This run uses the ASAP7 PDK with modified .lib files. The gates' delay, capacitance and power values were changed, so the results differ from those of the original ASAP7. The other PDK files (.lef, .gds, wire RC) are unchanged.

<file path="src/rtl/wb_pkg.sv">
// Shared constants and types for the write-back queue.
package wb_pkg;

    localparam int RA_W_DEFAULT = 5;
    localparam int DATA_W       = 32;
    localparam int REG_ZERO     = 0;

    typedef struct packed {
        logic                    valid;
        logic [RA_W_DEFAULT-1:0] rd;
        logic [DATA_W-1:0]       data;
    } wb_entry_t;

endpackage

</file>
<file path="src/rtl/wb_fwd_match.sv">
// Priority match of a read address against the queued entries; the youngest
// matching entry (closest to the tail) supplies the forwarded value.
module wb_fwd_match
    import wb_pkg::*;
#(
    parameter int DEPTH = 4,
    parameter int RA_W  = RA_W_DEFAULT
) (
    input  logic [DEPTH-1:0]         valid_i,
    input  logic [RA_W-1:0]          rd_i   [DEPTH],
    input  logic [DATA_W-1:0]        data_i [DEPTH],
    input  logic [$clog2(DEPTH)-1:0] head_i,
    input  logic [RA_W-1:0]          rs_addr_i,
    output logic                     hit_o,
    output logic [DATA_W-1:0]        data_o
);

    localparam int PTR_W = $clog2(DEPTH);

    logic [PTR_W-1:0] idx;

    // Walk oldest to youngest so a later match overrides an earlier one.
    always_comb begin
        hit_o  = 1'b0;
        data_o = '0;
        idx    = '0;
        if (rs_addr_i != RA_W'(REG_ZERO)) begin
            for (int i = 0; i < DEPTH; i++) begin
                idx = head_i + PTR_W'(i);
                if (valid_i[idx] && (rd_i[idx] == rs_addr_i)) begin
                    hit_o  = 1'b1;
                    data_o = data_i[idx];
                end
            end
        end
    end

endmodule

</file>
<file path="src/rtl/wb_queue32.sv">
// In-order write-back buffer between execute and the register-file write port,
// with a combinational forwarding lookup over the pending entries.
module wb_queue32
    import wb_pkg::*;
#(
    parameter int DEPTH = 4,
    parameter int RA_W  = RA_W_DEFAULT
) (
    input  logic                     clk,
    input  logic                     rst_n,
    input  logic                     in_valid,
    output logic                     in_ready,
    input  logic [RA_W-1:0]          in_rd,
    input  logic [31:0]              in_data,
    output logic                     wr_en,
    input  logic                     wr_ready,
    output logic [RA_W-1:0]          wr_addr,
    output logic [31:0]              wr_data,
    input  logic [RA_W-1:0]          rs_addr,
    output logic                     fwd_hit,
    output logic [31:0]              fwd_data,
    output logic [$clog2(DEPTH):0]   count
);

    localparam int PTR_W = $clog2(DEPTH);
    localparam int CNT_W = PTR_W + 1;

    logic [PTR_W-1:0]  head_q, head_d;
    logic [PTR_W-1:0]  tail_q, tail_d;
    logic [CNT_W-1:0]  count_q, count_d;
    logic [DEPTH-1:0]  valid_q;
    logic [RA_W-1:0]   rd_q   [DEPTH];
    logic [DATA_W-1:0] data_q [DEPTH];

    logic full;
    logic push;
    logic store;
    logic pop;

    // Handshake: a transfer happens on a rising edge where valid and ready are
    // both high; ready never depends on the partner's valid in the same cycle.
    assign full     = (count_q == CNT_W'(DEPTH));
    assign in_ready = !full;
    assign push     = in_valid && in_ready;
    assign store    = push && (in_rd != RA_W'(REG_ZERO));
    assign wr_en    = (count_q != '0);
    assign pop      = wr_en && wr_ready;

    assign wr_addr  = wr_en ? rd_q[head_q]   : '0;
    assign wr_data  = wr_en ? data_q[head_q] : '0;
    assign count    = count_q;

    always_comb begin
        head_d  = head_q;
        tail_d  = tail_q;
        count_d = count_q + CNT_W'(store) - CNT_W'(pop);
        if (store) tail_d = tail_q + PTR_W'(1);
        if (pop)   head_d = head_q + PTR_W'(1);
    end

    // Store and pop never touch the same slot: head == tail only when empty
    // (no pop) or full (no push).
    always_ff @(posedge clk or negedge rst_n) begin
        if (!rst_n) begin
            head_q  <= '0;
            tail_q  <= '0;
            count_q <= '0;
            valid_q <= '0;
            for (int i = 0; i < DEPTH; i++) begin
                rd_q[i]   <= '0;
                data_q[i] <= '0;
            end
        end else begin
            head_q  <= head_d;
            tail_q  <= tail_d;
            count_q <= count_d;
            if (store) begin
                valid_q[tail_q] <= 1'b1;
                rd_q[tail_q]    <= in_rd;
                data_q[tail_q]  <= in_data;
            end
            if (pop) valid_q[head_q] <= 1'b0;
        end
    end

    wb_fwd_match #(
        .DEPTH (DEPTH),
        .RA_W  (RA_W)
    ) u_fwd (
        .valid_i   (valid_q),
        .rd_i      (rd_q),
        .data_i    (data_q),
        .head_i    (head_q),
        .rs_addr_i (rs_addr),
        .hit_o     (fwd_hit),
        .data_o    (fwd_data)
    );

endmodule

</file>
<file path="config.mk">
export PLATFORM = asap7
export DESIGN_NAME = wb_queue32
export DESIGN_NICKNAME = d
export VERILOG_FILES = /design/src/rtl/wb_pkg.sv /design/src/rtl/wb_fwd_match.sv /design/src/rtl/wb_queue32.sv
export SDC_FILE = /design/constraint.sdc
export NUM_CORES = 1
export LEC_CHECK = 0
export BUFFER_PORTS_ARGS = -buffer_cell BUFx2_ASAP7_75t_R
export CAP_MARGIN = 20
export CORE_UTILIZATION = 40
export CORNER = TC
export DETAILED_ROUTE_END_ITERATION = 10
export HOLD_SLACK_MARGIN = 15.0
export PLACE_DENSITY = 0.58
export REMOVE_ABC_BUFFERS = 1
export SLEW_MARGIN = 30
export SYNTH_ARGS = -nofsm -noshare
export SYNTH_HDL_FRONTEND = slang
export SYNTH_SLANG_ARGS = --single-unit
export TC_NLDM_LIB_FILES = /design/modified/asap7sc7p5t_AO_RVT_TT_nldm_211120.lib /design/modified/asap7sc7p5t_INVBUF_RVT_TT_nldm_220122.lib /design/modified/asap7sc7p5t_OA_RVT_TT_nldm_211120.lib /design/modified/asap7sc7p5t_SIMPLE_RVT_TT_nldm_211120.lib /design/modified/asap7sc7p5t_SEQ_RVT_TT_nldm_220123.lib
</file>
<file path="constraint.sdc">
# times in ps, capacitances in fF
create_clock -name clk -period 390 [get_ports clk]
set_input_delay 39 -clock clk [delete_from_list [all_inputs] [get_ports clk]]
set_output_delay 39 -clock clk [all_outputs]
set_load 2 [all_outputs]
</file>
<file path="asap7_excerpts/config.mk">
# Excerpt of asap7/config.mk
# A value set with ?= is a default, which the design's own settings replace.
export DONT_USE_CELLS          = *x1p*_ASAP7* *xp*_ASAP7*
export DONT_USE_CELLS          += SDF* ICG*
export MIN_ROUTING_LAYER       ?= M2
export MIN_CLK_ROUTING_LAYER   ?= M4
export MAX_ROUTING_LAYER       ?= M7
</file>
<file path="asap7_excerpts/tech.lef">
# Excerpt of asap7/lef/asap7_tech_1x_201209.lef
LAYER M1
  TYPE ROUTING ;
  DIRECTION VERTICAL ;
  PITCH 0.036 ;
  WIDTH 0.018 ;
END M1
LAYER M2
  TYPE ROUTING ;
  DIRECTION HORIZONTAL ;
  WIDTH 0.018 ;
  PITCH 0.045 0.036 ;
END M2
LAYER M3
  TYPE ROUTING ;
  DIRECTION VERTICAL ;
  PITCH 0.036 ;
  WIDTH 0.018 ;
END M3
LAYER M4
  TYPE ROUTING ;
  DIRECTION HORIZONTAL ;
  PITCH 0.048 ;
  WIDTH 0.024 ;
END M4
LAYER M5
  TYPE ROUTING ;
  DIRECTION VERTICAL ;
  PITCH 0.048 ;
  WIDTH 0.024 ;
END M5
LAYER M6
  TYPE ROUTING ;
  DIRECTION HORIZONTAL ;
  PITCH 0.064 ;
  WIDTH 0.032 ;
END M6
LAYER M7
  TYPE ROUTING ;
  DIRECTION VERTICAL ;
  PITCH 0.064 ;
  WIDTH 0.032 ;
  TYPE ROUTING ;
  DIRECTION VERTICAL ;
END M7
# Excerpt of asap7/lef/asap7sc7p5t_28_R_1x_220121a.lef
SITE asap7sc7p5t
  CLASS CORE ;
  SIZE 0.054 BY 0.270 ;
END asap7sc7p5t
</file>
<file path="asap7_excerpts/setRC.tcl">
# Excerpt of asap7/setRC.tcl
# Resistance in kohm and capacitance in fF, per um of wire. Final timing uses extracted values instead.
set_layer_rc -layer M2 -resistance 4.62311E-02 -capacitance 1.84542E-01
set_layer_rc -layer M3 -resistance 3.63251E-02 -capacitance 1.53955E-01
set_layer_rc -layer M4 -resistance 2.03083E-02 -capacitance 1.89434E-01
set_layer_rc -layer M5 -resistance 1.93005E-02 -capacitance 1.71593E-01
set_layer_rc -layer M6 -resistance 1.18619E-02 -capacitance 1.76146E-01
set_layer_rc -layer M7 -resistance 1.25311E-02 -capacitance 1.47030E-01
set_wire_rc -signal -resistance 3.23151E-02 -capacitance 1.73323E-01
set_wire_rc -clock -resistance 5.13971E-02 -capacitance 1.44549E-01
</file>
<file path="asap7_excerpts/modified/cells.lib">
/* modified .lib (not the original values) */
/* An excerpt, not the whole library; the values are the modified ones that the flow read. It holds,
   for a selection of cell families, the type with the most total area after synthesis of the first
   run. It also covers part of the worst setup path after layout of the first run. Some of that
   path's arcs have their delay table, with only the index points near the path's slews and loads.
   Where several tables fit an arc's edges, the slowest sets its delay; tables that set no delay on
   this path are left out. The other tables are samples, cut to their first index points. Units and
   nominal conditions, the same in each file, are given once. Other cells, attributes and tables are
   omitted. */
/* /design/modified/asap7sc7p5t_AO_RVT_TT_nldm_211120.lib (modified) */
library (asap7sc7p5t_AO_RVT_TT_nldm_211120) {
  delay_model : table_lookup;
  capacitive_load_unit (1,ff);
  leakage_power_unit : "1pW";
  time_unit : "1ps";
  voltage_unit : "1V";
  input_threshold_pct_fall : 50;
  input_threshold_pct_rise : 50;
  nom_voltage : 0.7;
  output_threshold_pct_fall : 50;
  output_threshold_pct_rise : 50;
  slew_lower_threshold_pct_fall : 10;
  slew_lower_threshold_pct_rise : 10;
  slew_upper_threshold_pct_fall : 90;
  slew_upper_threshold_pct_rise : 90;
  lu_table_template (delay_template_7x7_x1) {
    variable_1 : input_net_transition;
    variable_2 : total_output_net_capacitance;
  }
  power_lut_template (power_template_7x7_x1) {
    variable_1 : input_transition_time;
    variable_2 : total_output_net_capacitance;
  }
  cell (AO21x1_ASAP7_75t_R) {
    area : 0.08748;
    leakage_power () {
      value : 217.186;
    }
    pin (Y) {
      direction : output;
      function : "(A1 * A2) + (B)";
      timing () {
        related_pin : "B";
        timing_sense : positive_unate;
        timing_type : combinational;
        when : "(!A1 * A2)";
        cell_fall (delay_template_7x7_x1) {
          index_1 ("5, 10, 20, 40");
          index_2 ("1.44, 2.88, 5.76");
          values ( \
            "17.8959, 21.8459, 29.0999", \
            "18.8324, 22.78, 30.0383", \
            "20.7364, 24.6906, 31.9543", \
            "24.0563, 28.0748, 35.3751" \
          );
        }
      }
      internal_power () {
        related_pin : "B";
        when : "(!A1 * !A2)";
        rise_power (power_template_7x7_x1) {
          index_1 ("5, 10");
          index_2 ("0.72, 1.44, 2.88");
          values ( \
            "0.101072, 0.105126, 0.108445", \
            "0.096912, 0.100737, 0.104178" \
          );
        }
      }
    }
    pin (A1) {
      direction : input;
      capacitance : 0.695031;
      rise_capacitance : 0.695031;
      fall_capacitance : 0.684349;
    }
    pin (A2) {
      direction : input;
      capacitance : 0.712525;
      rise_capacitance : 0.712525;
      fall_capacitance : 0.712012;
    }
    pin (B) {
      direction : input;
      capacitance : 0.713421;
      rise_capacitance : 0.705637;
      fall_capacitance : 0.713421;
    }
  }
}
/* /design/modified/asap7sc7p5t_INVBUF_RVT_TT_nldm_220122.lib (modified) */
library (asap7sc7p5t_INVBUF_RVT_TT_nldm_211120) {
  lu_table_template (delay_template_7x7_x1) {
    variable_1 : input_net_transition;
    variable_2 : total_output_net_capacitance;
  }
  cell (BUFx12f_ASAP7_75t_R) {
    area : 0.26244;
    pin (Y) {
      direction : output;
      function : "A";
      timing () {
        related_pin : "A";
        timing_sense : positive_unate;
        timing_type : combinational;
        cell_fall (delay_template_7x7_x1) {
          index_1 ("10, 20, 40");
          index_2 ("92.16, 184.32");
          values ( \
            "42.4809, 67.3204", \
            "45.7664, 70.6245", \
            "51.734, 76.5682" \
          );
        }
      }
    }
    pin (A) {
      direction : input;
      capacitance : 2.34288;
      rise_capacitance : 2.34288;
      fall_capacitance : 2.34141;
    }
  }
  cell (BUFx2_ASAP7_75t_R) {
    area : 0.0729;
    leakage_power () {
      value : 274.216;
    }
    pin (Y) {
      direction : output;
      function : "A";
    }
    pin (A) {
      direction : input;
      capacitance : 0.534279;
      rise_capacitance : 0.534279;
      fall_capacitance : 0.53423;
    }
  }
  cell (INVx1_ASAP7_75t_R) {
    area : 0.04374;
    leakage_power () {
      value : 71.1107;
    }
    pin (Y) {
      direction : output;
      function : "!A";
      timing () {
        related_pin : "A";
        timing_sense : negative_unate;
        timing_type : combinational;
        cell_rise (delay_template_7x7_x1) {
          index_1 ("5, 10, 20");
          index_2 ("0.72, 1.44");
          values ( \
            "6.21643, 8.85712", \
            "7.82942, 10.4543", \
            "10.4339, 13.7417" \
          );
        }
      }
    }
    pin (A) {
      direction : input;
      capacitance : 0.638526;
      rise_capacitance : 0.638526;
      fall_capacitance : 0.638236;
    }
  }
}
/* /design/modified/asap7sc7p5t_OA_RVT_TT_nldm_211120.lib (modified) */
library (asap7sc7p5t_OA_RVT_TT_nldm_211120) {
  lu_table_template (delay_template_7x7_x1) {
    variable_1 : input_net_transition;
    variable_2 : total_output_net_capacitance;
  }
  power_lut_template (power_template_7x7_x1) {
    variable_1 : input_transition_time;
    variable_2 : total_output_net_capacitance;
  }
  cell (OA211x2_ASAP7_75t_R) {
    area : 0.11664;
    leakage_power () {
      value : 244.007;
    }
    pin (Y) {
      direction : output;
      function : "(A1 * B * C) + (A2 * B * C)";
      timing () {
        related_pin : "C";
        timing_sense : positive_unate;
        timing_type : combinational;
        when : "(A1 * A2 * B)";
        cell_fall (delay_template_7x7_x1) {
          index_1 ("10, 20");
          index_2 ("1.44, 2.88");
          values ( \
            "23.9617, 26.4904", \
            "26.1045, 28.6304" \
          );
        }
      }
      internal_power () {
        related_pin : "C";
        when : "(!A1 * A2 * B)";
        rise_power (power_template_7x7_x1) {
          index_1 ("5, 10");
          index_2 ("1.44, 2.88, 5.76");
          values ( \
            "0.173328, 0.179022, 0.186296", \
            "0.171513, 0.177335, 0.185108" \
          );
        }
      }
    }
    pin (A1) {
      direction : input;
      capacitance : 0.541782;
      rise_capacitance : 0.536267;
      fall_capacitance : 0.541782;
    }
    pin (A2) {
      direction : input;
      capacitance : 0.573768;
      rise_capacitance : 0.573483;
      fall_capacitance : 0.573768;
    }
    pin (B) {
      direction : input;
      capacitance : 0.437131;
      rise_capacitance : 0.437131;
      fall_capacitance : 0.430179;
    }
    pin (C) {
      direction : input;
      capacitance : 0.448944;
      rise_capacitance : 0.448944;
      fall_capacitance : 0.4394;
    }
  }
}
/* /design/modified/asap7sc7p5t_SIMPLE_RVT_TT_nldm_211120.lib (modified) */
library (asap7sc7p5t_SIMPLE_RVT_TT_nldm_211120) {
  lu_table_template (delay_template_7x7_x1) {
    variable_1 : input_net_transition;
    variable_2 : total_output_net_capacitance;
  }
  cell (AND2x2_ASAP7_75t_R) {
    area : 0.08748;
    leakage_power () {
      value : 293.581;
    }
    pin (Y) {
      direction : output;
      function : "(A * B)";
      timing () {
        related_pin : "A";
        timing_sense : positive_unate;
        timing_type : combinational;
        cell_rise (delay_template_7x7_x1) {
          index_1 ("5, 10, 20");
          index_2 ("1.44, 2.88");
          values ( \
            "12.5578, 14.8735", \
            "13.3406, 15.6493", \
            "14.8325, 17.1372" \
          );
        }
      }
    }
    pin (A) {
      direction : input;
      capacitance : 0.546158;
      rise_capacitance : 0.546158;
      fall_capacitance : 0.531216;
    }
    pin (B) {
      direction : input;
      capacitance : 0.594744;
      rise_capacitance : 0.594408;
      fall_capacitance : 0.594744;
    }
  }
  cell (FAx1_ASAP7_75t_R) {
    area : 0.20412;
    leakage_power () {
      value : 324.649;
    }
    pin (CON) {
      direction : output;
      function : "(!A * !B) + (!A * !CI) + (!B * !CI)";
      timing () {
        related_pin : "A";
        timing_sense : negative_unate;
        timing_type : combinational;
        cell_rise (delay_template_7x7_x1) {
          index_1 ("5, 10");
          index_2 ("0.72, 1.44");
          values ( \
            "10.8804, 14.0721", \
            "11.7867, 15.0089" \
          );
        }
      }
    }
    pin (SN) {
      direction : output;
      function : "(A * B * !CI) + (A * !B * CI) + (!A * B * CI) + (!A * !B * !CI)";
    }
    pin (A) {
      direction : input;
      capacitance : 2.11927;
      rise_capacitance : 2.11502;
      fall_capacitance : 2.11927;
    }
    pin (B) {
      direction : input;
      capacitance : 2.31618;
      rise_capacitance : 2.3152;
      fall_capacitance : 2.31618;
    }
    pin (CI) {
      direction : input;
      capacitance : 1.73357;
      rise_capacitance : 1.73107;
      fall_capacitance : 1.73357;
    }
  }
  cell (NAND2x1_ASAP7_75t_R) {
    area : 0.08748;
    leakage_power () {
      value : 189.77;
    }
    pin (Y) {
      direction : output;
      function : "(!A) + (!B)";
      timing () {
        related_pin : "A";
        timing_sense : negative_unate;
        timing_type : combinational;
        cell_rise (delay_template_7x7_x1) {
          index_1 ("5, 10, 20");
          index_2 ("0.72, 1.44");
          values ( \
            "5.60363, 7.2043", \
            "6.52995, 8.18316", \
            "8.50538, 10.1274" \
          );
        }
      }
    }
    pin (A) {
      direction : input;
      capacitance : 1.19812;
      rise_capacitance : 1.19812;
      fall_capacitance : 1.1543;
    }
    pin (B) {
      direction : input;
      capacitance : 1.1983;
      rise_capacitance : 1.1965;
      fall_capacitance : 1.1983;
    }
  }
  cell (NOR2x1_ASAP7_75t_R) {
    area : 0.08748;
    leakage_power () {
      value : 114.067;
    }
    pin (Y) {
      direction : output;
      function : "(!A * !B)";
      timing () {
        related_pin : "A";
        timing_sense : negative_unate;
        timing_type : combinational;
        cell_rise (delay_template_7x7_x1) {
          index_1 ("5, 10, 20");
          index_2 ("0.72, 1.44, 2.88");
          values ( \
            "9.59102, 12.4904, 18.2021", \
            "11.1448, 14.0671, 19.8085", \
            "13.6119, 16.8636, 22.6358" \
          );
        }
      }
    }
    pin (A) {
      direction : input;
      capacitance : 1.23167;
      rise_capacitance : 1.1854;
      fall_capacitance : 1.23167;
    }
    pin (B) {
      direction : input;
      capacitance : 1.25113;
      rise_capacitance : 1.25113;
      fall_capacitance : 1.24809;
    }
  }
  cell (OR3x1_ASAP7_75t_R) {
    area : 0.08748;
    leakage_power () {
      value : 227.209;
    }
    pin (Y) {
      direction : output;
      function : "(A) + (B) + (C)";
      timing () {
        related_pin : "A";
        timing_sense : positive_unate;
        timing_type : combinational;
        cell_rise (delay_template_7x7_x1) {
          index_1 ("5, 10");
          index_2 ("0.72, 1.44");
          values ( \
            "10.5107, 12.9284", \
            "11.8345, 14.2476" \
          );
        }
      }
    }
    pin (A) {
      direction : input;
      capacitance : 0.627;
      rise_capacitance : 0.627;
      fall_capacitance : 0.624777;
    }
    pin (B) {
      direction : input;
      capacitance : 0.586246;
      rise_capacitance : 0.574248;
      fall_capacitance : 0.586246;
    }
    pin (C) {
      direction : input;
      capacitance : 0.586549;
      rise_capacitance : 0.573431;
      fall_capacitance : 0.586549;
    }
  }
  cell (TIEHIx1_ASAP7_75t_R) {
    area : 0.04374;
    leakage_power () {
      value : 1.10481;
    }
    pin (H) {
      direction : output;
      function : "1";
    }
  }
  cell (XNOR2x2_ASAP7_75t_R) {
    area : 0.16038;
    leakage_power () {
      value : 387.921;
    }
    pin (Y) {
      direction : output;
      function : "(A * B) + (!A * !B)";
      timing () {
        related_pin : "A";
        timing_sense : positive_unate;
        timing_type : combinational;
        when : "B";
        cell_rise (delay_template_7x7_x1) {
          index_1 ("5, 10, 20");
          index_2 ("1.44, 2.88, 5.76");
          values ( \
            "19.2159, 22.4589, 28.0281", \
            "20.2291, 23.4716, 29.0419", \
            "22.2018, 25.4336, 30.9832" \
          );
        }
      }
    }
    pin (A) {
      direction : input;
      capacitance : 1.29363;
      rise_capacitance : 1.28796;
      fall_capacitance : 1.29363;
    }
    pin (B) {
      direction : input;
      capacitance : 1.25066;
      rise_capacitance : 1.25066;
      fall_capacitance : 1.11157;
    }
  }
}
/* /design/modified/asap7sc7p5t_SEQ_RVT_TT_nldm_220123.lib (modified) */
library (asap7sc7p5t_SEQ_RVT_TT_nldm_220123) {
  lu_table_template (delay_template_7x7) {
    variable_1 : input_net_transition;
    variable_2 : total_output_net_capacitance;
  }
  power_lut_template (passive_power_template_7x1) {
    variable_1 : input_transition_time;
  }
  cell (DFFASRHQNx1_ASAP7_75t_R) {
    area : 0.37908;
    leakage_power () {
      value : 695.418;
    }
    pin (QN) {
      direction : output;
      function : "IQN";
      timing () {
        related_pin : "CLK";
        timing_sense : non_unate;
        timing_type : rising_edge;
        cell_fall (delay_template_7x7) {
          index_1 ("10, 20, 40");
          index_2 ("1.44, 2.88");
          values ( \
            "47.8863, 55.1563", \
            "50.5735, 57.845", \
            "55.1055, 62.3791" \
          );
        }
      }
    }
    pin (CLK) {
      direction : input;
      capacitance : 0.611027;
      rise_capacitance : 0.611027;
      fall_capacitance : 0.608647;
      internal_power () {
        when : "(!D * !RESETN * !SETN * !QN)";
        rise_power (passive_power_template_7x1) {
          index_1 ("5, 10");
          values ( \
            "0.296386, 0.29316" \
          );
        }
      }
    }
    pin (D) {
      direction : input;
      capacitance : 0.741416;
      rise_capacitance : 0.741416;
      fall_capacitance : 0.737557;
    }
    pin (RESETN) {
      direction : input;
      capacitance : 0.976523;
      rise_capacitance : 0.976523;
      fall_capacitance : 0.973268;
    }
    pin (SETN) {
      direction : input;
      capacitance : 1.42487;
      rise_capacitance : 1.42196;
      fall_capacitance : 1.42487;
    }
    ff (IQN,IQNN) {
      clear : "!SETN";
      clocked_on : "CLK";
      next_state : "!D";
      preset : "!RESETN";
    }
  }
}
</file>
# results with the modified .lib
Cells and area after synthesis of the first run, for the excerpt's cell types
Cells by type: DFFASRHQNx1 (number 159, total area 60.274 sq um); AO21x1 (number 276, total area 24.144 sq um); OA211x2 (number 181, total area 21.112 sq um); AND2x2 (number 160, total area 13.997 sq um); NAND2x1 (number 151, total area 13.209 sq um); BUFx2 (number 139, total area 10.133 sq um); NOR2x1 (number 89, total area 7.786 sq um); INVx1 (number 116, total area 5.074 sq um); XNOR2x2 (number 16, total area 2.566 sq um); OR3x1 (number 11, total area 0.962 sq um); FAx1 (number 1, total area 0.204 sq um); TIEHIx1 (number 1, total area 0.044 sq um); other types (24) (number 250, total area 28.271 sq um); total (number 1550, total area 187.776 sq um).

Worst setup path after layout of the first run, arc by arc
With extracted wires. A load is pins plus wire; the timer also models wire resistance, so a delay can differ from the table's value at that load.

Path type: reg2out. Clock arrival at the launching flip-flop: 76.3 ps.

Arcs: DFFASRHQNx1 (pins CLK -> QN, edges rise -> fall, wire delay to the input 0.0 ps, input transition 14.6 ps, fanout 2, output load 1.88 fF, arc delay 51.3 ps); BUFx6f (pins A -> Y, edges fall -> fall, wire delay to the input 0.1 ps, input transition 25.2 ps, fanout 4, output load 7.77 fF, arc delay 24.8 ps); BUFx6f (pins A -> Y, edges fall -> fall, wire delay to the input 0.5 ps, input transition 13.8 ps, fanout 8, output load 9.43 fF, arc delay 22.0 ps); BUFx12f (pins A -> Y, edges fall -> fall, wire delay to the input 1.0 ps, input transition 16.0 ps, fanout 109, output load 101.37 fF, arc delay 25.4 ps); OA211x2 (pins A1 -> Y, edges fall -> fall, wire delay to the input 78.6 ps, input transition 246.8 ps, fanout 1, output load 0.81 fF, arc delay 42.6 ps); AO21x1 (pins B -> Y, edges fall -> fall, wire delay to the input 0.1 ps, input transition 11.1 ps, fanout 2, output load 1.68 fF, arc delay 19.6 ps); OA211x2 (pins C -> Y, edges fall -> fall, wire delay to the input 0.2 ps, input transition 13.8 ps, fanout 1, output load 0.65 fF, arc delay 23.4 ps); AO221x1 (pins C -> Y, edges fall -> fall, wire delay to the input 0.0 ps, input transition 7.9 ps, fanout 1, output load 0.59 fF, arc delay 22.1 ps); AO32x1 (pins A2 -> Y, edges fall -> fall, wire delay to the input 0.0 ps, input transition 8.4 ps, fanout 1, output load 0.84 fF, arc delay 22.0 ps); BUFx3 (pins A -> Y, edges fall -> fall, wire delay to the input 0.1 ps, input transition 9.9 ps, fanout 1, output load 2.15 fF, arc delay 18.4 ps).

Arrival time: 428.8 ps. Data required time: 351.0 ps. Setup slack: -77.8 ps.

# results with the modified .lib
==> flow_summary_export.csv, run 1 <==
group,metric,value,unit
detailed_routing,wirelength,5.38,mm
power_and_ir_drop,cellPowerDensity,26900,nW/um2
setup_path,crit_type,"flop to primary output",
global_route,grt_max_degree,115,
place,hpwl,3.34,mm
global_route,grt-ovfl-total,0,
yosys,synth_compound_area_share,36.9,%
floorplanning,die_area,560,um2
setup_path,crit_path_start_kind,"flop",
cts,cts-root-buf,"BUFx8",
setup_path,end_kind,"primary output",
setup_path,r2r_setup_slack,83,ps
sta,fin_crit_sh,120,%
detailed_routing,routedWlPerCell,2.59,um
sta,timing.hold.ws,18.2,ps
detailed_routing,num_vias,16300,
place,place_area,205,um2
flow_run,drv_cap,0,
sta,layout_setup_ws,-77.8,ps
yosys,avgSynthCellArea,0.121,um2
detailed_routing,drt_first_pass_iters,4,
sta,tightestPinTransition,258,ps
yosys,synthCells,1550,
yosys,synth.cell_area,188,um2
floorplanning,coreArea,461,um2
cts,h-tree-depth,4,
cts,cts_tree,"done",
sta,finalSetupTns,-2248,ps
min_path,hold_depth,4,
detailed_routing,antenna_left,0,
yosys,synth_comb_area_leader,"compound AO/OA/AOI/OAI gates",
floorplanning,start_util,40.8,%
power_and_ir_drop,leakage,348,nW
detailed_routing,vias_per_cell,7.82,
yosys,synth_xor_area_share,1.37,%
setup_path,arrival,429,ps
layout,final_nets,1958,
yosys,netlist-cell-type-count,36,
sta,finalHoldViolCount,0,
setup_path,worstPathRequired,351,ps
sta,setup_viol,40,
place,routabilityCongestion,0.562,
sta,fin_crit,468,ps
min_path,min-delay-start,"in_data[23]",
detailed_routing,drc,0,
global_route,grt_first_pass_wirelength,7.83,mm
yosys,yosysSeqAreaShare,32.1,%
min_path,holdPathEnd,"data_q[119]",
sta,relSlewSlack,19.2,%
yosys,yosysWarnings,1,
floorplanning,dieWidth,23.7,um
min_path,hp-class,"input port to flop",
setup_path,r2r-start,"count[0]",
sta,fin_skew,6.40,ps
power_and_ir_drop,power.total,6.10,mW
cts,cts_made_buffers,17,
floorplanning,ioPinCount,121,
layout,final_common_cell,"AO21x1",
layout,fin_area,226,um2
layout,drive_gt1_share,44.6,%
power_and_ir_drop,max-vdd-ir-drop,11.0,mV
layout,area_growth_syn_to_layout,20.6,%
floorplanning,std_cell_rows,79,
sta,finalMaxSlewViolations,0,
setup_path,r2r_end,"data_q[10]",
setup_path,cp_max_fo,109,
yosys,yosys.area_share.simple,21.0,%
setup_path,reg2reg_depth,8,
place,io_buffers,120,
layout,antenna_cells,0,
sta,max_freq,2.14,GHz
cts,clk_pin_slew,16,ps
run_status,failed_checks,"negative setup slack",
yosys,synth_fa_ha_area_share,0.109,%
global_route,grt_pass1_vias,14300,
floorplanning,die_y,23.7,um
cts,clock_path_buffers,2,
layout,final_cell_mix,"273 x AO21x1, 203 x BUFx2, 181 x OA211x2",
run_status,status,"finished, violations left",
yosys,ys_seq_elements,159,
detailed_routing,dr.first_iter.drc_count,430,
global_route,grt_use_total,11.1,%
cts,clock_latency,77,ps
sta,rsz0062_at_grt,"true",
cts,cts_sinks,159,
-- metrics by stage --
| step | utilization (%) | worst slack, ps | std cells |
|---|---|---|---|
| 2_1_floorplan | - | -1346 | 1561 |
| 3_3_place_gp | 44.4 | 6.10 | 1904 |
| 3_5_place_dp | 44.4 | 4.25 | 1904 |
| 4_1_cts | 48.4 | -77.4 | 2062 |
| 5_1_grt | 49.2 | -78.3 | 2082 |
| 6_report | 49.2 | -77.8 | 2082 |
-- layout make-up --
class / instances / area, um2
Clock buffer: 17 / 5.31
Clock inverter: 15 / 2.00
Fill cell: 2496 / 234
Inverter: 117 / 5.23
Multi-Input combinational cell: 1126 / 112
Sequential cell: 159 / 60.3
Tap cell: 158 / 4.61
Tie cell: 159 / 6.95
Timing Repair Buffer: 330 / 30.1
Timing Repair inverter: 1 / 0.0583
-- logic make-up after synthesis --
logic type,Yosys count
AO/OA/AOI/OAI,664
XOR/XNOR,16
adder cells (fa/ha/maj),1
buffers and inverters,264
flip-flops,159
other,1
AND/OR/NAND/NOR,445
-- what timing repair did --
action                                  4_1_cts  5_1_grt
hold buffers                                113        0
setup buffers                                 6       11
cloned                                        7       10
endpoints found under the hold margin       210        0
pin swaps                                    10       15
endpoints found under the setup margin       48       59
-- registers in the layout (all words and copies together), names as in the netlist --
name / flops
data_q: 128
valid_q: 4
rd_q: 20
head_q: 2
tail_q: 2
count: 3
-- critical path, stage by stage, from the launching register on --
cell and delay (ps):
DFFASRHQNx1 51, BUFx6f 25, BUFx6f 22, BUFx12f 25, OA211x2 43, AO21x1 20, OA211x2 23, AO221x1 22
AO32x1 22, BUFx3 18
-- cells in the mapped netlist, drive strengths merged --
cell type | count | area, um2
AOI21 | 10 | 1.17
AO22 | 3 | 0.394
AO221 | 31 | 4.52
AOI22 | 3 | 0.437
AO32 | 34 | 3.97
FA | 1 | 0.204
OAI22 | 2 | 0.292
NOR3 | 3 | 0.481
NAND3 | 1 | 0.160
OR5 | 3 | 0.350
TIEHI | 1 | 0.0437
INV | 117 | 5.13
NAND2 | 151 | 13.2
OR2 | 10 | 0.875
NOR2 | 89 | 7.79
AO211 | 1 | 0.233
AND4 | 2 | 0.204
XNOR2 | 16 | 2.57
BUF | 147 | 10.9
OAI21 | 3 | 0.350
OA33 | 1 | 0.146
OR4 | 2 | 0.204
AO21 | 276 | 24.1
OA222 | 2 | 0.350
AND2 | 160 | 14.0
OA22 | 1 | 0.146
AND3 | 11 | 0.962
OA21 | 114 | 11.6
OR3 | 11 | 0.962
AND5 | 2 | 0.233
DFFASRHQN | 159 | 60.3
OA211 | 181 | 21.1
AOI211 | 2 | 0.350
-- layer usage --
layer	global-route usage [%]	part of all wire, %	vias up	wire length, um
M1	-	-	6002	-
M2	26.2	38	9120	2040
M3	23.2	50	1055	2700
M4	2.27	9.8	97	527
M5	2.33	2.1	2	114
M6	0	0	2	0
M7	0	0	-	0
-- report_power, final --
part	switching (mW)	total, mW	leakage [nW]	internal [mW]
Combinational	2.01	4.25	262	2.24
Clock	0.278	0.698	19.8	0.420
Sequential	0.246	1.15	65.4	0.904
Total	2.54	6.10	348	3.56
-- how the worst max path moves through the flow --
stage          depth (start not counted)      endpoint      start  slack (ps)
2_1_floorplan                          8  fwd_data[10]  head_q[0]       -1346
3_3_place_gp                          11  fwd_data[19]  head_q[0]           6
3_5_place_dp                          11  fwd_data[19]  head_q[0]           4
4_1_cts                               13  fwd_data[19]  head_q[0]         -77
5_1_grt                               12  fwd_data[14]  head_q[0]         -78
6_report                               9   fwd_data[6]  head_q[0]         -78
Note: power is estimated with default switching activity, not from simulation.
==> run 2, diff against run 1 <==
--- a/config.mk
+++ b/config.mk
@@ -7,11 +7,11 @@
 export LEC_CHECK = 0
 export BUFFER_PORTS_ARGS = -buffer_cell BUFx2_ASAP7_75t_R
 export CAP_MARGIN = 20
-export CORE_UTILIZATION = 40
+export CORE_UTILIZATION = 50
 export CORNER = TC
 export DETAILED_ROUTE_END_ITERATION = 10
 export HOLD_SLACK_MARGIN = 15.0
-export PLACE_DENSITY = 0.58
+export PLACE_DENSITY = 0.69
 export REMOVE_ABC_BUFFERS = 1
 export SLEW_MARGIN = 30
 export SYNTH_ARGS = -nofsm -noshare
# results with the modified .lib
==> run 2 against run 1 <==
Compared with the run above: the flow still finishes with violations (negative setup slack); clock power fell by 30%; count of clock-buffer cells in the layout did not move; final cell count rose by 0.24%; routed wire length fell by 8.8%; non-clock buffer count rose by 23; critical path depth did not move; total power fell by 4.7%; clock skew fell by 0.055 ps; critical path type unchanged; fmax barely moved.
==> flow_summary_export.csv, run 2 (same netlist as run 1, synthesis figures left out) <==
group,metric,value,unit
sta,layout_setup_ws,-77.9,ps
detailed_routing,num_vias,16300,
detailed_routing,wirelength,4.91,mm
setup_path,crit_path_start_kind,"flop",
place,place_area,204,um2
flow_run,drv_cap,0,
layout,largest_reg_flops,128,
layout,fin_util,60.1,%
min_path,min-delay-start,"in_valid",
setup_path,cp_max_fo,88,
layout,final_nets,1980,
setup_path,crit_family,"compound AO/OA/AOI/OAI gates",
detailed_routing,antenna_left,0,
layout,fin_area,223,um2
setup_path,r2r_end,"data_q[99]",
cts,clock_path_buffers,2,
min_path,hp-class,"input port to flop",
layout,top_register,"data_q",
setup_path,worstPathRequired,351,ps
sta,fin_skew,6.35,ps
layout,largestRegisters,"data_q (128), rd_q (20), valid_q (4)",
layout,final_common_cell,"AO21x1",
layout,final_cell_mix,"272 x AO21x1, 251 x BUFx2, 181 x OA211x2",
floorplanning,std_cell_rows,71,
power_and_ir_drop,leakage,334,nW
power_and_ir_drop,max-vdd-ir-drop,10.8,mV
cts,cts-root-buf,"BUFx4",
cts,clock_latency,84,ps
sta,finalSetupTns,-2518,ps
setup_path,reg2reg_depth,8,
cts,cts_made_buffers,17,
setup_path,r2r-start,"count[0]",
global_route,grt_max_degree,113,
floorplanning,start_util,50.7,%
layout,drive_gt1_share,45.2,%
power_and_ir_drop,power.total,5.81,mW
detailed_routing,drc,0,
global_route,grt_first_pass_wirelength,7.47,mm
setup_path,crit_chain,"BUFx6f -> BUFx3 -> BUFx16f -> OA211x2 -> AO21x1 -> OA211x2 -> AO221x1 -> AO32x1 -> BUFx3",
floorplanning,dieWidth,21.4,um
sta,max_freq,2.14,GHz
sta,rsz0062_at_grt,"true",
detailed_routing,dr.first_iter.drc_count,469,
detailed_routing,vias_per_cell,7.80,
layout,area_growth_syn_to_layout,18.6,%
layout,antenna_cells,0,
detailed_routing,routedWlPerCell,2.35,um
sta,fin_crit_sh,120,%
run_status,status,"finished, violations left",
global_route,grt_use_total,12.8,%
sta,setup_viol,41,
cts,cts_tree,"done",
global_route,grt-ovfl-total,0,
min_path,holdPathEnd,"tail_q[0]",
sta,tightestPinTransition,234,ps
place,io_buffers,120,
global_route,grt_pass1_vias,14500,
cts,clk_pin_slew,19,ps
min_path,hold_depth,4,
sta,relSlewSlack,26.8,%
cts,h-tree-depth,4,
floorplanning,coreArea,371,um2
sta,finalMaxSlewViolations,0,
detailed_routing,drt_first_pass_iters,4,
setup_path,cpMaxStageDelayCell,"DFFASRHQNx1",
floorplanning,ioPinCount,121,
sta,finalHoldViolCount,0,
setup_path,cpPeakStageDelay,49,ps
floorplanning,die_area,457,um2
place,routabilityCongestion,0.577,
setup_path,end_kind,"primary output",
sta,fin_crit,468,ps
place,hpwl,3.08,mm
power_and_ir_drop,cellPowerDensity,26100,nW/um2
setup_path,arrival,429,ps
layout,fillCellCount,2133,
cts,cts_sinks,159,
run_status,failed_checks,"negative setup slack",
setup_path,critPathBufInv,4,
setup_path,r2r_setup_slack,69,ps
setup_path,crit_type,"flop to primary output",
floorplanning,die_y,21.4,um
==> run 2: per-stage QoR <==
stage	cells	hold slack [ps]	worst slack (ps)
2_1_floorplan	1561	22.1	-1346
6_report	2087	22.7	-77.9
4_1_cts	2082	17.3	-75.7
3_3_place_gp	1884	50.7	10.5
5_1_grt	2087	16.7	-90.1
3_5_place_dp	1884	50.0	6.43
==> run 2: area by class of cell <==
cell class	count	area, um2	share of cell area [%]
Tie cell	159	6.95	3.12
Tap cell	142	4.14	1.86
Clock buffer	17	3.37	1.51
Sequential cell	159	60.3	27.1
Clock inverter	14	1.12	0.504
Multi-Input combinational cell	1126	112	50.1
Inverter	117	5.23	2.35
Timing Repair Buffer	353	30.0	13.5
==> run 2: worst register-to-register path: stages (launching register included) <==
cell and delay (ps):
DFFASRHQNx1 60, NAND2x1 12, OR2x2 16, AND3x1 38
AND3x1 47, BUFx10 45, NOR2x1 58, AO21x1 19
BUFx2 18
==> run 2: what timing repair did <==
item                                    4_1_cts  5_1_grt
hold buffers                                154        1
setup buffers                                 5        2
pin swaps                                    16        4
resized for setup                            58       24
gates cloned                                  8        2
endpoints found under the setup margin       34       54
hold endpoints to repair                    190        2
==> run 2: worst max path at each step <==
stage	from	to	slack [ps]	cells past startpoint
after floorplan	head_q[0]	fwd_data[10]	-1346	8
after global placement	head_q[0]	fwd_data[8]	11	12
after detailed placement	head_q[0]	fwd_data[12]	6	11
after CTS	head_q[0]	fwd_data[2]	-76	12
after global routing	head_q[0]	fwd_data[24]	-90	13
final	head_q[0]	fwd_data[27]	-78	9
==> run 2: layer usage <==
layer,wire length (um),global-route usage (%),vias to the layer above
M1,-,-,6045
M3,2460,26.8,1124
M2,1740,30.0,8980
M6,1,0,0
M5,97,2.40,2
M4,613,2.70,121
M7,0,0,-
==> run 2: power by group <==
| group | internal [mW] | leakage, nW | total (mW) | switching [mW] |
|---|---|---|---|---|
| Clock | 0.260 | 11.9 | 0.490 | 0.230 |
| Sequential | 0.902 | 65.4 | 1.15 | 0.245 |
| Combinational | 2.19 | 257 | 4.17 | 1.98 |
| Total | 3.36 | 334 | 5.81 | 2.45 |
==> run 3, diff against run 2 <==
--- a/config.mk
+++ b/config.mk
@@ -9,10 +9,12 @@
 export CAP_MARGIN = 20
 export CORE_UTILIZATION = 50
 export CORNER = TC
+export CTS_BUF_LIST = BUFx8_ASAP7_75t_R
 export DETAILED_ROUTE_END_ITERATION = 10
 export HOLD_SLACK_MARGIN = 15.0
 export PLACE_DENSITY = 0.69
 export REMOVE_ABC_BUFFERS = 1
+export SKIP_LAST_GASP = 1
 export SLEW_MARGIN = 30
 export SYNTH_ARGS = -nofsm -noshare
 export SYNTH_HDL_FRONTEND = slang
# results with the modified .lib
==> run 3 against run 2 <==
Compared with the run above: the run still ends with negative setup slack unresolved; total power fell by 2.1%; via count decreased by 2.7%; die area unchanged; sequential power about the same; utilization down 1.5 points; critical path type unchanged.
==> flow_summary_export.csv, run 3 (same netlist as run 1, synthesis figures left out) <==
group,metric,value,unit
layout,largestRegisters,"data_q (128), rd_q (20), valid_q (4)",
detailed_routing,num_vias,15800,
setup_path,cpMaxStageDelayCell,"DFFASRHQNx1",
flow_run,drv_cap,0,
setup_path,crit_path_start_kind,"flop",
floorplanning,std_cell_rows,71,
global_route,grt_max_degree,113,
global_route,grt-ovfl-total,0,
layout,top_register,"data_q",
setup_path,crit_chain,"BUFx6f -> BUFx3 -> BUFx8 -> OA211x2 -> AO21x1 -> OA211x2 -> AO221x1 -> AO32x1 -> BUFx3",
detailed_routing,antenna_left,0,
sta,finalMaxSlewViolations,0,
place,place_area,204,um2
layout,antenna_cells,0,
sta,rsz0062_at_grt,"true",
layout,final_cell_mix,"272 x AO21x1, 181 x OA211x2, 174 x BUFx2",
setup_path,crit_type,"flop to primary output",
run_status,failed_checks,"negative setup slack",
sta,setup_viol,34,
floorplanning,dieWidth,21.4,um
power_and_ir_drop,max-vdd-ir-drop,9.13,mV
detailed_routing,vias_per_cell,7.86,
detailed_routing,dr.first_iter.drc_count,397,
place,hpwl,3.08,mm
cts,clock_path_buffers,2,
sta,timing.hold.ws,17.8,ps
setup_path,crit_family,"compound AO/OA/AOI/OAI gates",
floorplanning,die_y,21.4,um
cts,clock_latency,65,ps
detailed_routing,wirelength,4.94,mm
place,pre_cts_slack,6.43,ps
floorplanning,ioPinCount,121,
place,routabilityCongestion,0.577,
sta,relSlewSlack,34.3,%
sta,tightestPinTransition,210,ps
setup_path,critPathBufInv,4,
layout,area_growth_syn_to_layout,15.7,%
detailed_routing,drc,0,
cts,cts_made_buffers,17,
cts,cts_sinks,159,
setup_path,end_kind,"primary output",
sta,layout_setup_ws,-59.1,ps
floorplanning,start_util,50.7,%
cts,cts_tree,"done",
cts,cts-root-buf,"BUFx8",
sta,fin_crit,449,ps
global_route,grt_first_pass_wirelength,7.39,mm
power_and_ir_drop,cellPowerDensity,26200,nW/um2
sta,fin_skew,5.74,ps
setup_path,arrival,410,ps
cts,h-tree-depth,4,
min_path,hp-class,"input port to flop",
setup_path,worstPathRequired,351,ps
sta,max_freq,2.23,GHz
setup_path,cp_max_fo,88,
detailed_routing,drt_first_pass_iters,4,
sta,finalHoldViolCount,0,
global_route,grt_use_total,12.7,%
layout,final_common_cell,"AO21x1",
layout,drive_gt1_share,43.2,%
power_and_ir_drop,power.total,5.69,mW
floorplanning,coreArea,371,um2
layout,fin_area,217,um2
layout,largest_reg_flops,128,
setup_path,cpPeakStageDelay,49,ps
layout,fillCellCount,2110,
layout,fin_util,58.6,%
place,io_buffers,120,
power_and_ir_drop,leakage,322,nW
global_route,grt_pass1_vias,14000,
cts,clk_pin_slew,19,ps
sta,fin_crit_sh,115,%
detailed_routing,routedWlPerCell,2.45,um
run_status,status,"finished, violations left",
layout,final_nets,1907,
floorplanning,die_area,457,um2
-- run 3: report_power, final --
part / internal (mW) / leakage, nW / switching, mW
combinational: 2.13 / 247 / 1.97
sequential: 0.901 / 65.4 / 0.245
clock: 0.219 / 9.90 / 0.224
total: 3.25 / 322 / 2.44
-- run 3: per-stage QoR --
stage / setup TNS, ps / instances
final: -1842 / 2014
after global placement: 0 / 1884
after global routing: -2189 / 2014
after floorplan: -78206 / 1561
after CTS: -1747 / 2003
after detailed placement: 0 / 1884
-- run 3: metal layers --
layer	part of all wire, %	wire length, um	global-route usage (%)
M4	13	633	2.81
M7	0	0	0
M3	49	2440	26.3
M5	2.0	100	2.54
M6	0	0	0
M2	36	1770	30.0
-- run 3: worst min-delay path, cell delays in order --
cell and delay [ps]:
BUFx2 14, BUFx2 21, AO21x1 17
-- run 3: final cells by class --
class                           instances  area, um2  share of cell area [%]
Multi-Input combinational cell       1126        112                    51.5
Sequential cell                       159       60.3                    27.8
Clock buffer                           17       2.97                    1.37
Clock inverter                         14       1.12                   0.517
Tie cell                              159       6.95                    3.20
Inverter                              117       5.23                    2.41
Tap cell                              142       4.14                    1.91
Timing Repair Buffer                  280       24.7                    11.4
-- run 3: path summary, 6_finish.rpt --
kind / start / to / slack [ps] / cells after the start
max: head_q[0] / fwd_data[30] / -59 / 9
max reg2reg: count[0] / data_q[117] / 88 / 7
max in group asynchronous: rst_n / data_q[7] / 292 / 3
min: in_rd[4] / rd_q[19] / 18 / 3
min reg2reg: valid_q[1] / valid_q[1] / 50 / 1
min in group asynchronous: rst_n / valid_q[1] / 19 / 3
-- run 3: repair_timing --
action | in CTS | in global routing
setup buffers | 5 | 3
endpoints found under the setup margin | 33 | 37
resized for setup | 56 | 21
hold buffers | 75 | 1
cloned | 8 | 7
endpoints found under the hold margin | 184 | 1
pin swaps | 14 | 12
